### src/rtl/fsm_state_cov_monitor_pkg.sv
`default_nettype none
// fsm_cov_pkg: shared types and default parameters for the FSM state-coverage monitor.
package fsm_cov_pkg;

  typedef enum logic [0:0] {
    TRK_IDLE  = 1'b0,
    TRK_TRACK = 1'b1
  } trk_state_t;

  localparam int DEF_NUM_STATES = 8;
  localparam int DEF_STATE_W    = 3;
  localparam int DEF_CNT_W      = 16;

endpackage
`default_nettype wire

### src/rtl/fsm_state_cov_monitor_if.sv
`default_nettype none
// fsm_state_cov_monitor_if: observation, read-port and status signals of the monitor.
// FSM_COV_TRANS_EN adds the trans_hit_o transition matrix.
interface fsm_state_cov_monitor_if
  import fsm_cov_pkg::*;
#(
  parameter int NUM_STATES = DEF_NUM_STATES,
  parameter int STATE_W    = DEF_STATE_W,
  parameter int CNT_W      = DEF_CNT_W
);
  localparam int IDX_W = $clog2(NUM_STATES + 1);

  logic [STATE_W-1:0]    state_i;
  logic                  sample_en_i;
  logic                  clear_i;
  logic                  rd_req_i;
  logic [IDX_W-1:0]      rd_idx_i;
  logic                  rd_valid_o;
  logic [CNT_W-1:0]      rd_data_o;
  logic [NUM_STATES-1:0] hit_mask_o;
  logic                  all_covered_o;
  logic                  illegal_o;
`ifdef FSM_COV_TRANS_EN
  logic [NUM_STATES*NUM_STATES-1:0] trans_hit_o;
`endif

  modport master (
    output state_i, sample_en_i, clear_i, rd_req_i, rd_idx_i,
    input  rd_valid_o, rd_data_o, hit_mask_o, all_covered_o, illegal_o
`ifdef FSM_COV_TRANS_EN
    , input trans_hit_o
`endif
  );

  modport slave (
    input  state_i, sample_en_i, clear_i, rd_req_i, rd_idx_i,
    output rd_valid_o, rd_data_o, hit_mask_o, all_covered_o, illegal_o
`ifdef FSM_COV_TRANS_EN
    , output trans_hit_o
`endif
  );

endinterface
`default_nettype wire

### src/rtl/fsm_state_cov_monitor_sat_counter.sv
`default_nettype none
// sat_counter: W-bit up counter that sticks at all-ones, with synchronous clear.
module sat_counter #(
  parameter int W = 16
) (
  input  logic         clk,
  input  logic         rst_n,
  input  logic         clr,
  input  logic         inc,
  output logic [W-1:0] q
);

  always_ff @(posedge clk or negedge rst_n) begin
    if (!rst_n) begin
      q <= '0;
    end else if (clr) begin
      q <= '0;
    end else if (inc && !(&q)) begin
      q <= q + 1'b1;
    end
  end

endmodule
`default_nettype wire

### src/rtl/fsm_state_cov_monitor.sv
`default_nettype none
// fsm_state_cov_monitor: passive per-state entry counter, illegal-encoding flag and coverage report.
// Optional macro FSM_COV_TRANS_EN adds a from/to transition hit matrix (trans_hit_o).
module fsm_state_cov_monitor
  import fsm_cov_pkg::*;
#(
  parameter int NUM_STATES = DEF_NUM_STATES,
  parameter int STATE_W    = DEF_STATE_W,
  parameter int CNT_W      = DEF_CNT_W
) (
  input  logic                  clk,
  input  logic                  rst_n,
  fsm_state_cov_monitor_if.slave bus
);

  localparam int               IDX_W    = $clog2(NUM_STATES + 1);
  localparam logic [STATE_W:0] NUM_ST_V = (STATE_W + 1)'(NUM_STATES);
  localparam logic [IDX_W-1:0] ILL_IDX  = IDX_W'(NUM_STATES);

  trk_state_t            trk_q, trk_d;
  logic [STATE_W-1:0]    prev_q, prev_d;
  logic                  count_evt;
  logic                  legal;
  logic                  clr;
  logic [NUM_STATES:0]   inc;
  logic [CNT_W-1:0]      cnt [NUM_STATES+1];
  logic [NUM_STATES-1:0] hit_q, hit_d;
  logic                  all_cov_q;
  logic                  illegal_q;
  logic                  rd_valid_q;
  logic [CNT_W-1:0]      rd_data_q;

  assign clr   = bus.clear_i;
  assign legal = {1'b0, bus.state_i} < NUM_ST_V;

  always_ff @(posedge clk or negedge rst_n) begin
    if (!rst_n) begin
      trk_q  <= TRK_IDLE;
      prev_q <= '0;
    end else begin
      trk_q  <= trk_d;
      prev_q <= prev_d;
    end
  end

  // Only entries count: a sample equal to the remembered state is a dwell cycle.
  always_comb begin
    trk_d     = trk_q;
    prev_d    = prev_q;
    count_evt = 1'b0;
    if (clr) begin
      trk_d = TRK_IDLE;
    end else if (bus.sample_en_i) begin
      case (trk_q)
        TRK_IDLE: begin
          count_evt = 1'b1;
          prev_d    = bus.state_i;
          trk_d     = TRK_TRACK;
        end
        TRK_TRACK: begin
          if (bus.state_i != prev_q) begin
            count_evt = 1'b1;
            prev_d    = bus.state_i;
          end
        end
        default: trk_d = TRK_IDLE;
      endcase
    end
  end

  // Slot NUM_STATES is the shared counter for every illegal encoding.
  generate
    for (genvar i = 0; i <= NUM_STATES; i++) begin : g_cnt
      if (i < NUM_STATES) begin : g_legal
        localparam logic [STATE_W-1:0] ENC = STATE_W'(i);
        assign inc[i] = count_evt && (bus.state_i == ENC);
      end else begin : g_illegal
        assign inc[i] = count_evt && !legal;
      end
      sat_counter #(.W(CNT_W)) u_cnt (
        .clk   (clk),
        .rst_n (rst_n),
        .clr   (clr),
        .inc   (inc[i]),
        .q     (cnt[i])
      );
    end
  endgenerate

  assign hit_d = hit_q | inc[NUM_STATES-1:0];

  always_ff @(posedge clk or negedge rst_n) begin
    if (!rst_n) begin
      hit_q     <= '0;
      all_cov_q <= 1'b0;
      illegal_q <= 1'b0;
    end else if (clr) begin
      hit_q     <= '0;
      all_cov_q <= 1'b0;
      illegal_q <= 1'b0;
    end else begin
      hit_q     <= hit_d;
      all_cov_q <= &hit_d;
      if (inc[NUM_STATES]) begin
        illegal_q <= 1'b1;
      end
    end
  end

  // Reads see the counters before this cycle's increment or clear takes effect.
  always_ff @(posedge clk or negedge rst_n) begin
    if (!rst_n) begin
      rd_valid_q <= 1'b0;
      rd_data_q  <= '0;
    end else begin
      rd_valid_q <= bus.rd_req_i;
      if (bus.rd_req_i) begin
        rd_data_q <= (bus.rd_idx_i <= ILL_IDX) ? cnt[bus.rd_idx_i] : '0;
      end
    end
  end

  assign bus.rd_valid_o    = rd_valid_q;
  assign bus.rd_data_o     = rd_data_q;
  assign bus.hit_mask_o    = hit_q;
  assign bus.all_covered_o = all_cov_q;
  assign bus.illegal_o     = illegal_q;

`ifdef FSM_COV_TRANS_EN
  logic [NUM_STATES*NUM_STATES-1:0] trans_q, trans_set;
  logic                             trans_evt;

  // The first sample out of IDLE has no predecessor, so it records nothing.
  assign trans_evt = count_evt && (trk_q == TRK_TRACK);

  generate
    for (genvar f = 0; f < NUM_STATES; f++) begin : g_from
      for (genvar t = 0; t < NUM_STATES; t++) begin : g_to
        localparam logic [STATE_W-1:0] F_ENC = STATE_W'(f);
        localparam logic [STATE_W-1:0] T_ENC = STATE_W'(t);
        assign trans_set[f*NUM_STATES+t] = trans_evt && (prev_q == F_ENC) && (bus.state_i == T_ENC);
      end
    end
  endgenerate

  always_ff @(posedge clk or negedge rst_n) begin
    if (!rst_n) begin
      trans_q <= '0;
    end else if (clr) begin
      trans_q <= '0;
    end else begin
      trans_q <= trans_q | trans_set;
    end
  end

  assign bus.trans_hit_o = trans_q;
`endif

endmodule
`default_nettype wire

### src/flat_wrapper.sv
// flat-port wrapper written by rule: the top's interface ports become plain ports
module fsm_state_cov_monitor_flat import fsm_cov_pkg::*;
#(
  parameter int NUM_STATES = DEF_NUM_STATES,
  parameter int STATE_W    = DEF_STATE_W,
  parameter int CNT_W      = DEF_CNT_W
)
  (clk, rst_n, bus_state_i, bus_sample_en_i, bus_clear_i, bus_rd_req_i, bus_rd_idx_i, bus_rd_valid_o, bus_rd_data_o, bus_hit_mask_o, bus_all_covered_o, bus_illegal_o);
  fsm_state_cov_monitor_if #(.NUM_STATES(NUM_STATES), .STATE_W(STATE_W), .CNT_W(CNT_W)) bus_i ();
  input  logic clk;
  input  logic rst_n;
  input wire logic [$bits(bus_i.state_i)-1:0] bus_state_i;
  input wire logic [$bits(bus_i.sample_en_i)-1:0] bus_sample_en_i;
  input wire logic [$bits(bus_i.clear_i)-1:0] bus_clear_i;
  input wire logic [$bits(bus_i.rd_req_i)-1:0] bus_rd_req_i;
  input wire logic [$bits(bus_i.rd_idx_i)-1:0] bus_rd_idx_i;
  output wire logic [$bits(bus_i.rd_valid_o)-1:0] bus_rd_valid_o;
  output wire logic [$bits(bus_i.rd_data_o)-1:0] bus_rd_data_o;
  output wire logic [$bits(bus_i.hit_mask_o)-1:0] bus_hit_mask_o;
  output wire logic [$bits(bus_i.all_covered_o)-1:0] bus_all_covered_o;
  output wire logic [$bits(bus_i.illegal_o)-1:0] bus_illegal_o;
  assign bus_i.state_i = bus_state_i;
  assign bus_i.sample_en_i = bus_sample_en_i;
  assign bus_i.clear_i = bus_clear_i;
  assign bus_i.rd_req_i = bus_rd_req_i;
  assign bus_i.rd_idx_i = bus_rd_idx_i;
  assign bus_rd_valid_o = bus_i.rd_valid_o;
  assign bus_rd_data_o = bus_i.rd_data_o;
  assign bus_hit_mask_o = bus_i.hit_mask_o;
  assign bus_all_covered_o = bus_i.all_covered_o;
  assign bus_illegal_o = bus_i.illegal_o;
  fsm_state_cov_monitor #(.NUM_STATES(NUM_STATES), .STATE_W(STATE_W), .CNT_W(CNT_W)) u_core (.clk(clk), .rst_n(rst_n), .bus(bus_i));
endmodule
### config.mk
export PLATFORM = asap7
export DESIGN_NAME = fsm_state_cov_monitor_flat
export DESIGN_NICKNAME = d
export VERILOG_FILES = /design/src/rtl/fsm_state_cov_monitor_pkg.sv /design/src/rtl/fsm_state_cov_monitor_if.sv /design/src/rtl/fsm_state_cov_monitor_sat_counter.sv /design/src/rtl/fsm_state_cov_monitor.sv /design/src/flat_wrapper.sv
export SDC_FILE = /design/constraint.sdc
export NUM_CORES = 1
export LEC_CHECK = 0
export BUFFER_PORTS_ARGS = -buffer_cell BUFx2_ASAP7_75t_R
export CORE_UTILIZATION = 55
export CORNER = TC
export DETAILED_ROUTE_END_ITERATION = 10
export GPL_TIMING_DRIVEN = 0
export HOLD_SLACK_MARGIN = 6.0
export PLACE_DENSITY = 0.74
export SKIP_CTS_REPAIR_TIMING = 1
export SYNTH_ARGS = -nofsm -noshare
export SYNTH_HDL_FRONTEND = slang
export SYNTH_SLANG_ARGS = --single-unit
### constraint.sdc
# times in ps, capacitances in fF
create_clock -name clk -period 470 [get_ports clk]
set_clock_uncertainty 10 [all_clocks]
set_input_delay 117.5 -clock clk [delete_from_list [all_inputs] [get_ports clk]]
set_output_delay 117.5 -clock clk [all_outputs]
set_load 5 [all_outputs]
# Yosys cells after proc, flatten, opt, wreduce, memory -nomap -nowiden
# Index checks and enable logic that the tools add are counted.
# Widths: inputs -> output; s select.
# classes
add_sub_neg,8
n_lt_le_gt_ge,2
n_eq_ne,9
muxes,32
bitwise,4
n_reduce_logical,44
# ops
operator,count
$mux 16,20
$add 16x1->16 const B,8
$reduce_and 16->1,8
$bmux 16 s4,1
$reduce_bool 2->1,9
$logic_and 1x1->1,16
$eq 3x3->1 const B,4
$logic_not 1->1,8
$mux 8,1
$or 8x8->8,1
$reduce_and 8->1,1
$mux 1,7
$eq 3x2->1 const B,2
$pmux 3 s2,1
$ge 5x5->1 const B,1
$not 4->5,1
$le 4x4->1 const B,1
$eq 3x1->1 const B,1
$logic_not 3->1,1
$mux 3,1
$ne 3x3->1,1
$reduce_and 3->1,1
$ne 2x2->1 const B,1
$not 1->1,2
$pmux 1 s2,1
# word_totals
regBits,175
out_inout_bits,27

# Logic depth before layout (Yosys ltp)
# Gate-level depths: netlist of the first run.
# depth
ltp_word,9
ltp_mapped,9
mapped_depth_nobuf,6

# Cells and area by module
# Synthesis of the first run repeated with hierarchy kept, for this count alone.
# unflattened
cells_unflattened,1282
area_unflattened_um2,167.233
# by_module_without_submodules
module,n_inst,cells_per_inst,area_each_um2,seq_area_each_um2
sat_counter,9,93,13.414,6.065
fsm_state_cov_monitor,1,445,46.510,11.372

# Worst setup path after synthesis of the first run
# OpenSTA, ideal clock, no wires.
# synth_path
path_kind,input to register
startpoint,input port bus_state_i[2]
endpoint,register u_core.g_cnt[4].u_cnt.q[12]
arrival_time_ps,378.9
required_time_ps,435.3
slack_ps,56.4
path_stages,9
path_cell_list,BUFx2 -> XNOR2x2 -> OR4x1 -> BUFx3 -> AND4x1 -> BUFx3 -> AO21x1 -> AO21x1 -> OAI21x1
# synth_between
elab_chain_len,8
elab_cells_between_ends,9
# synth_lines
item,line_no,text
start: declaration,flat_wrapper.sv:12,input wire logic [$bits(bus_i.state_i)-1:0] bus_state_i;
$ne 3x3->1,fsm_state_cov_monitor.sv:61,if (bus.state_i != prev_q) begin
$mux 1,fsm_state_cov_monitor.sv:61,
$pmux 1 s2,fsm_state_cov_monitor.sv:54,case (trk_q)
$mux 1,fsm_state_cov_monitor.sv:53,end else if (bus.sample_en_i) begin
$mux 1,fsm_state_cov_monitor.sv:51,if (clr) begin
$logic_and 1x1->1 *,fsm_state_cov_monitor.sv:76,assign inc[i] = count_evt && (bus.state_i == ENC);
$logic_and 1x1->1 *,fsm_state_cov_monitor_sat_counter.sv:18,end else if (inc && !(&q)) begin
$reduce_bool 2->1 (no source line) *,--,
end signal: assignment,fsm_state_cov_monitor_sat_counter.sv:19,q <= q + 1'b1;
end: declaration,fsm_state_cov_monitor_sat_counter.sv:10,output logic [W-1:0] q
# Mark *: on every way between the ends. The rest lies on a longest branch, timed or not.
# A chain may end at the register's enable or synchronous reset.

# Worst setup path after layout of the first run
# layout_path
startpoint,register u_core.g_cnt[4].u_cnt.q[2]
endpoint,register u_core.g_cnt[4].u_cnt.q[12]
# layout_between
elab_chain_len,4
elab_cells_between_ends,7
# layout_lines
item
"parallel branches: the longest is 4 deep, another holds $add 16x1->16"
# Parallel ways; which one is timed is not known. The select of a mux whose other input is x is not followed.

==> reports/metrics.csv, run 1 <==
stage,metric,value,unit
outcome,outcome,"complete, no violations",
yosys,yosysSeqAreaShare,42.1,%
route,via_per_inst,7.80,
setup_path,cp_data_required_time,524,ps
timing,fin_tns_setup,0,ps
route,drtIter0Drc,307,
cells_and_area,syn_to_final_growth,13.3,%
cells_and_area,nNetsFinal,1274,
yosys,yosys_warnings,1,
power_and_ir_drop,peakVddDrop,2360,uV
yosys,synthesis.area,142,sq um
floorplanning,initial_core_util,55.6,%
setup_path,crit_slowest_cell,DFFASRHQNx1,
placed_design,hpwl,2460,microns
timing,finalSetupViolCount,0,
clocking,cts_root_buf,BUFx4,
setup_path,path_max_fanout,8,
timing,period_share,84.6,%
route,wl,3270,microns
flow_run,drv_cap,0,
floorplanning,die_h,18.1,microns
setup_path,arrival,451,ps
cells_and_area,drive_gt1_share,26.0,%
worst_hold_path,min_path_type,primary input to asynchronous set/reset pin,
setup_path,max_stage_delay,79,ps
setup_path,cp-start-kind,flop,
floorplanning,core_area,255,sq um
setup_path,path_class,flop to flop,
timing,timing.fmax,2520,MHz
yosys,synth.area.top_cells,"DFFASRHQNx1, NAND2x1, OA211x2",
yosys,syn_area_per_cell,0.135,sq um
timing,fin_crit,398,ps
power_and_ir_drop,power_per_cell_area,4380,nW/um^2
yosys,synth-seq-cells,158,
cells_and_area,n_antenna_cell,0,
route,first_pass_iters,4,
timing,worst_slack,72.4,ps
timing,final-hold-violation-count,0,
placed_design,gp_congestion,0.606,
clocking,clkTransAtPathRegs,17,ps
yosys,synth-main-ff-cell,DFFASRHQNx1,
grt,grt_pass1_wl,4950,microns
clocking,h-tree-depth,4,
route,remaining_drc_errors,0,
floorplanning,die_w,18.1,microns
route,m3_length,1580,microns
grt,track_usage,12.1,%
route,wl_m2,1220,microns
setup_path,crit_buf_inv,1,
setup_path,crit_family,simple AND/OR/NAND/NOR gates,
timing,worstMarginPinSlew,123,ps
clocking,insertion_delay,86,ps
route,vias,10859,
cells_and_area,layout_common_cells,"DFFASRHQNx1, TIEHIx1, INVx1",
clocking,clock-sinks,158,
floorplanning,die_area,327,sq um
clocking,cts_tree,built,
floorplanning,num_rows,59,
grt,grt_max_degree,73,
route,detail-route-antenna-nets,0,
yosys,synth_top_area_share,42.1,%
setup_path,path_cells,"OR4x1, OR5x1, OR5x1, BUFx2, AO21x1, AO21x1, OAI21x1",
clocking,clockBufferDepth,2,
timing,rsz0062_at_grt,no,
placed_design,place_ws,8.85,ps
route,routed-wl-m4,420,microns
floorplanning,ioPinCount,39,
yosys,ys_async_sr_fraction,100,%
setup_path,end_kind,flop,
grt,grt_pass1_vias,9175,
timing,max-slew-margin-rel,61.5,%
power_and_ir_drop,p_leak,117,nW
grt,grt-ovfl-total,0,
timing,drv_slew,0,
yosys,ys_types,37,
route,wl_per_cell,2.34,microns
yosys,yosysTopAreaCell,DFFASRHQNx1,
yosys,synthCells,1052,
placed_design,io_buffers,32,
clocking,numCtsBuffers,17,
==> cells in the mapped netlist, types with 2 or more instances <==
library cell	instances
AND4x1	34
OAI21x1	30
BUFx3	7
OR5x1	22
AOI21x1	11
OA21x2	22
XOR2x2	11
NOR2x1	31
OA211x2	65
OR4x1	29
AOI211x1	2
BUFx2	54
XNOR2x2	31
NOR3x1	10
NAND2x1	103
AND2x2	45
DFFASRHQNx1	158
OR3x1	73
AND3x1	69
AO32x1	10
OR2x2	25
AO221x1	4
AND5x1	8
INVx1	124
AO21x1	62
==> stage by stage <==
stage               instances  power (W)  instance area, sq um  hold slack, ps  util (%)
finish                   1393   0.000706                   161            20.8      63.0
global route             1393   0.000725                   161            16.9      63.0
detailed placement       1361   0.000353                   156            50.3      60.9
CTS                      1393   0.000707                   161            21.0      63.0
floorplan                1209   0.000324                   149            44.8         -
global placement         1359   0.000350                   155            50.3      60.6
==> power breakdown <==
part	switching [W]	internal (W)	total [W]	leakage, nW
Clock	0.000165	0.000192	0.000358	7.26
Sequential	0.00000428	0.000233	0.000237	22.6
Combinational	0.0000710	0.0000399	0.000111	87.1
Total	0.000241	0.000465	0.000706	117
==> state kept, by name (all words and copies together) (netlist names) <==
register                  cells
u_core.bus.all_covered_o      1
u_core.bus.rd_valid_o         1
u_core.trk_q                  1
u_core.bus.hit_mask_o         8
u_core.prev_q                 3
u_core.bus.rd_data_o         16
u_core.g_cnt.u_cnt.q        128
==> path summary, 6_finish.rpt <==
| kind | cells past startpoint | to | slack (ps) | from |
|---|---|---|---|---|
| max in group asynchronous | 2 | u_core.g_cnt[4].u_cnt.q[13] | 328 | rst_n |
| worst min register to register | 1 | u_core.bus.rd_data_o[2] | 51 | u_core.bus.rd_data_o[2] |
| worst min-delay path | 1 | u_core.g_cnt[0].u_cnt.q[4] | 21 | rst_n |
| min in group clk | 1 | u_core.bus.rd_valid_o | 25 | bus_rd_req_i |
| worst max register to register | 7 | u_core.g_cnt[4].u_cnt.q[12] | 72 | u_core.g_cnt[4].u_cnt.q[2] |
| worst max-delay path | 7 | u_core.g_cnt[4].u_cnt.q[12] | 72 | u_core.g_cnt[4].u_cnt.q[2] |
==> cell type report <==
cell class	instances	area, sq um
Clock buffer	22	4.17
Inverter	124	5.42
Clock inverter	10	1.15
Fill cell	1390	94.5
Multi-Input combinational cell	706	72.0
Buffer	62	4.69
Tie cell	159	6.95
Timing Repair Buffer	34	3.25
Sequential cell	158	59.9
Tap cell	118	3.44
==> logic make-up after synthesis <==
group | share of synthesized area (%)
AND/OR/NAND/NOR | 29.9
other | 0.0615
buffers and inverters | 7.12
XOR/XNOR | 4.74
AO/OA/AOI/OAI | 16.1
flip-flops | 42.1
==> layer usage <==
layer / track usage (%) / up-vias / share of wire (%)
M7: 0 / - / 0
M6: 0 / 0 / 0.15
M5: 2.04 / 3 / 1.3
M4: 2.90 / 47 / 13
M3: 23.6 / 852 / 48
M2: 30.8 / 6036 / 37
M1: - / 3921 / -
No activity file was read; power rests on OpenSTA's default activity.
==> inputs of run 2 (changes only) <==
ABC_AREA = 1   (was not set)
PLACE_DENSITY = 0.77   (was 0.74)
clock period = 330 ps   (was 470 ps; I/O delays follow)
==> reports/metrics.csv, run 2 <==
stage,metric,value,unit
clocking,insertion_delay,87,ps
cells_and_area,mostFrequentLayoutCell,BUFx3,
setup_path,reg2reg_to,u_core.g_cnt[5].u_cnt.q[10],
grt,grt_pass1_vias,9724,
yosys,syn_area_per_cell,0.134,sq um
grt,grt_max_degree,66,
outcome,outcome,finished with violations,
yosys,post-synth-top-count-cell,DFFASRHQNx1,
timing,timing.fmax,2950,MHz
setup_path,path_class,flop to flop,
route,drtIter0Drc,331,
cells_and_area,max_flop_register,u_core.g_cnt.u_cnt.q,
yosys,yosysTopAreaCell,DFFASRHQNx1,
setup_path,path_max_fanout,6,
timing,finalSetupViolCount,49,
setup_path,arrival,391,ps
clocking,clkTransAtPathRegs,19,ps
floorplanning,ioPinCount,39,
setup_path,cp_data_required_time,382,ps
clocking,numCtsBuffers,17,
floorplanning,num_rows,62,
cells_and_area,nNetsFinal,1589,
grt,gr-usage-m2,25.9,%
cells_and_area,drive_gt1_share,33.8,%
timing,final-hold-violation-count,0,
cells_and_area,largest_reg_flops,128,
grt,grt_pass1_wl,4980,microns
route,m3_length,1840,microns
placed_design,io_buffers,34,
power_and_ir_drop,p_leak,170,nW
clocking,cts_tree,built,
timing,worstMarginPinSlew,121,ps
route,via_per_inst,6.83,
clocking,cts_root_buf,BUFx4,
placed_design,hpwl,2420,microns
cells_and_area,postLayoutCellArea,199,sq um
route,detail-route-antenna-nets,0,
placed_design,gp_congestion,0.609,
yosys,yosysSeqAreaShare,38.2,%
grt,m4_usage,2.21,%
yosys,yosys_warnings,1,
route,wl_per_cell,2.03,microns
setup_path,cp-start-kind,flop,
power_and_ir_drop,power_per_cell_area,5410,nW/um^2
power_and_ir_drop,peakVddDrop,3940,uV
grt,track_usage,10.9,%
worst_hold_path,min_from,bus_clear_i,
cells_and_area,num-fill-cells,1369,
timing,worst_slack,-9.31,ps
clocking,clockBufferDepth,2,
grt,grt-ovfl-total,0,
yosys,synth_top_area_share,38.2,%
timing,drv_slew,0,
route,wl_m2,1230,microns
cells_and_area,syn_to_final_growth,26.7,%
clocking,clock-sinks,158,
yosys,synth-seq-cells,158,
timing,period_share,103,%
worst_hold_path,holdPathEnd,u_core.g_cnt[1].u_cnt.q[4],
yosys,synthCells,1168,
floorplanning,die_h,18.9,microns
setup_path,r2r_cells,11,
yosys,synth.area.top_cells,"DFFASRHQNx1, OAI21x1, NAND2x1",
yosys,ys_async_sr_fraction,100,%
outcome,violations,negative setup slack,
cells_and_area,layout_common_cells,"BUFx3, DFFASRHQNx1, TIEHIx1",
route,wl,3470,microns
clocking,h-tree-depth,4,
route,remaining_drc_errors,0,
cells_and_area,n_antenna_cell,0,
yosys,ys_top_cells_by_count,"DFFASRHQNx1, NAND2x1, AO21x1",
setup_path,end_kind,flop,
route,routed-wl-m4,334,microns
worst_hold_path,worstHoldPathCells,3,
floorplanning,die_w,18.9,microns
setup_path,r2r_start,u_core.prev_q[2],
placed_design,place_area,173,sq um
floorplanning,initial_core_util,55.6,%
route,first_pass_iters,4,
grt,grt_most_used_layer,M2,
power_and_ir_drop,fin_total_pwr,0.00108,W
timing,rsz0062_at_grt,yes,
setup_path,rrSetupSlack,-9,ps
yosys,synthesis.area,157,sq um
placed_design,place_ws,-87.6,ps
flow_run,drv_cap,0,
timing,max-slew-margin-rel,62.1,%
route,vias,11682,
cells_and_area,post-route-util,70.4,%
worst_hold_path,min_path_type,primary input to flop,
floorplanning,die_area,356,sq um
yosys,ys_types,31,
grt,m3_usage,23.1,%
timing,fin_crit,339,ps
yosys,synth-main-ff-cell,DFFASRHQNx1,
timing,fin_hold_ws,13.0,ps
floorplanning,core_area,282,sq um
==> run 2: final cells by class <==
class	instances	area, sq um	area share, %
Buffer	54	5.55	2.80
Clock inverter	10	0.816	0.411
Tap cell	124	3.62	1.82
Clock buffer	19	3.65	1.83
Multi-Input combinational cell	819	90.8	45.7
Timing Repair Buffer	233	21.2	10.7
Tie cell	159	6.95	3.50
Sequential cell	158	59.9	30.2
Inverter	135	6.18	3.11
==> run 2: how the worst max path moves through the flow <==
stage	from	endpoint	slack (ps)	cells past startpoint
final	u_core.prev_q[2]	u_core.g_cnt[5].u_cnt.q[10]	-9	11
after global routing	u_core.prev_q[2]	u_core.g_cnt[5].u_cnt.q[10]	-17	11
after CTS	u_core.g_cnt[7].u_cnt.q[0]	u_core.g_cnt[7].u_cnt.q[8]	-78	9
after detailed placement	bus_state_i[0]	u_core.g_cnt[3].u_cnt.q[4]	-88	12
after global placement	bus_state_i[0]	u_core.g_cnt[3].u_cnt.q[3]	-86	12
after floorplan	u_core.g_cnt[7].u_cnt.q[1]	u_core.g_cnt[7].u_cnt.q[3]	-34	9
==> run 2: report_power, final <==
part,total [W],switching [W],internal (W)
Clock,0.000465,0.000225,0.000240
Combinational,0.000244,0.000140,0.000104
Sequential,0.000366,0.0000175,0.000348
Total,0.00107,0.000383,0.000692
==> run 2: cell families after synthesis <==
family,Yosys count,synth area share (%)
buffers and inverters,189,6.62
AOI/OAI and AO/OA,359,24.5
and+or+nand+nor,395,23.9
DFF,158,38.2
xor gates and xnor gates,65,6.67
other,2,0.0558
==> run 2: layer usage <==
| layer | vias to the layer above | part of all wire [%] |
|---|---|---|
| M5 | 4 | 1.7 |
| M2 | 6491 | 36 |
| M4 | 60 | 9.6 |
| M1 | 4459 | - |
| M3 | 668 | 53 |
| M7 | - | 0 |
| M6 | 0 | 0.087 |
==> run 2: through the flow <==
| stage | setup TNS, ps | instances |
|---|---|---|
| floorplan | -1916 | 1325 |
| global placement | -15365 | 1483 |
| detailed placement | -8373 | 1485 |
| CTS | -4549 | 1514 |
| global route | -785 | 1711 |
| finish | -133 | 1711 |
==> run 2: worst max-delay path, cell delays in order (launching register included) <==
cell         delay, ps
DFFASRHQNx1         68
XOR2x1              32
NAND2x1             16
OAI21x1             25
BUFx6f              29
INVx6               12
NAND2x2             15
AOI21x1             33
BUFx6f              28
BUFx12f             20
NAND2x2              9
OAI21x1              8
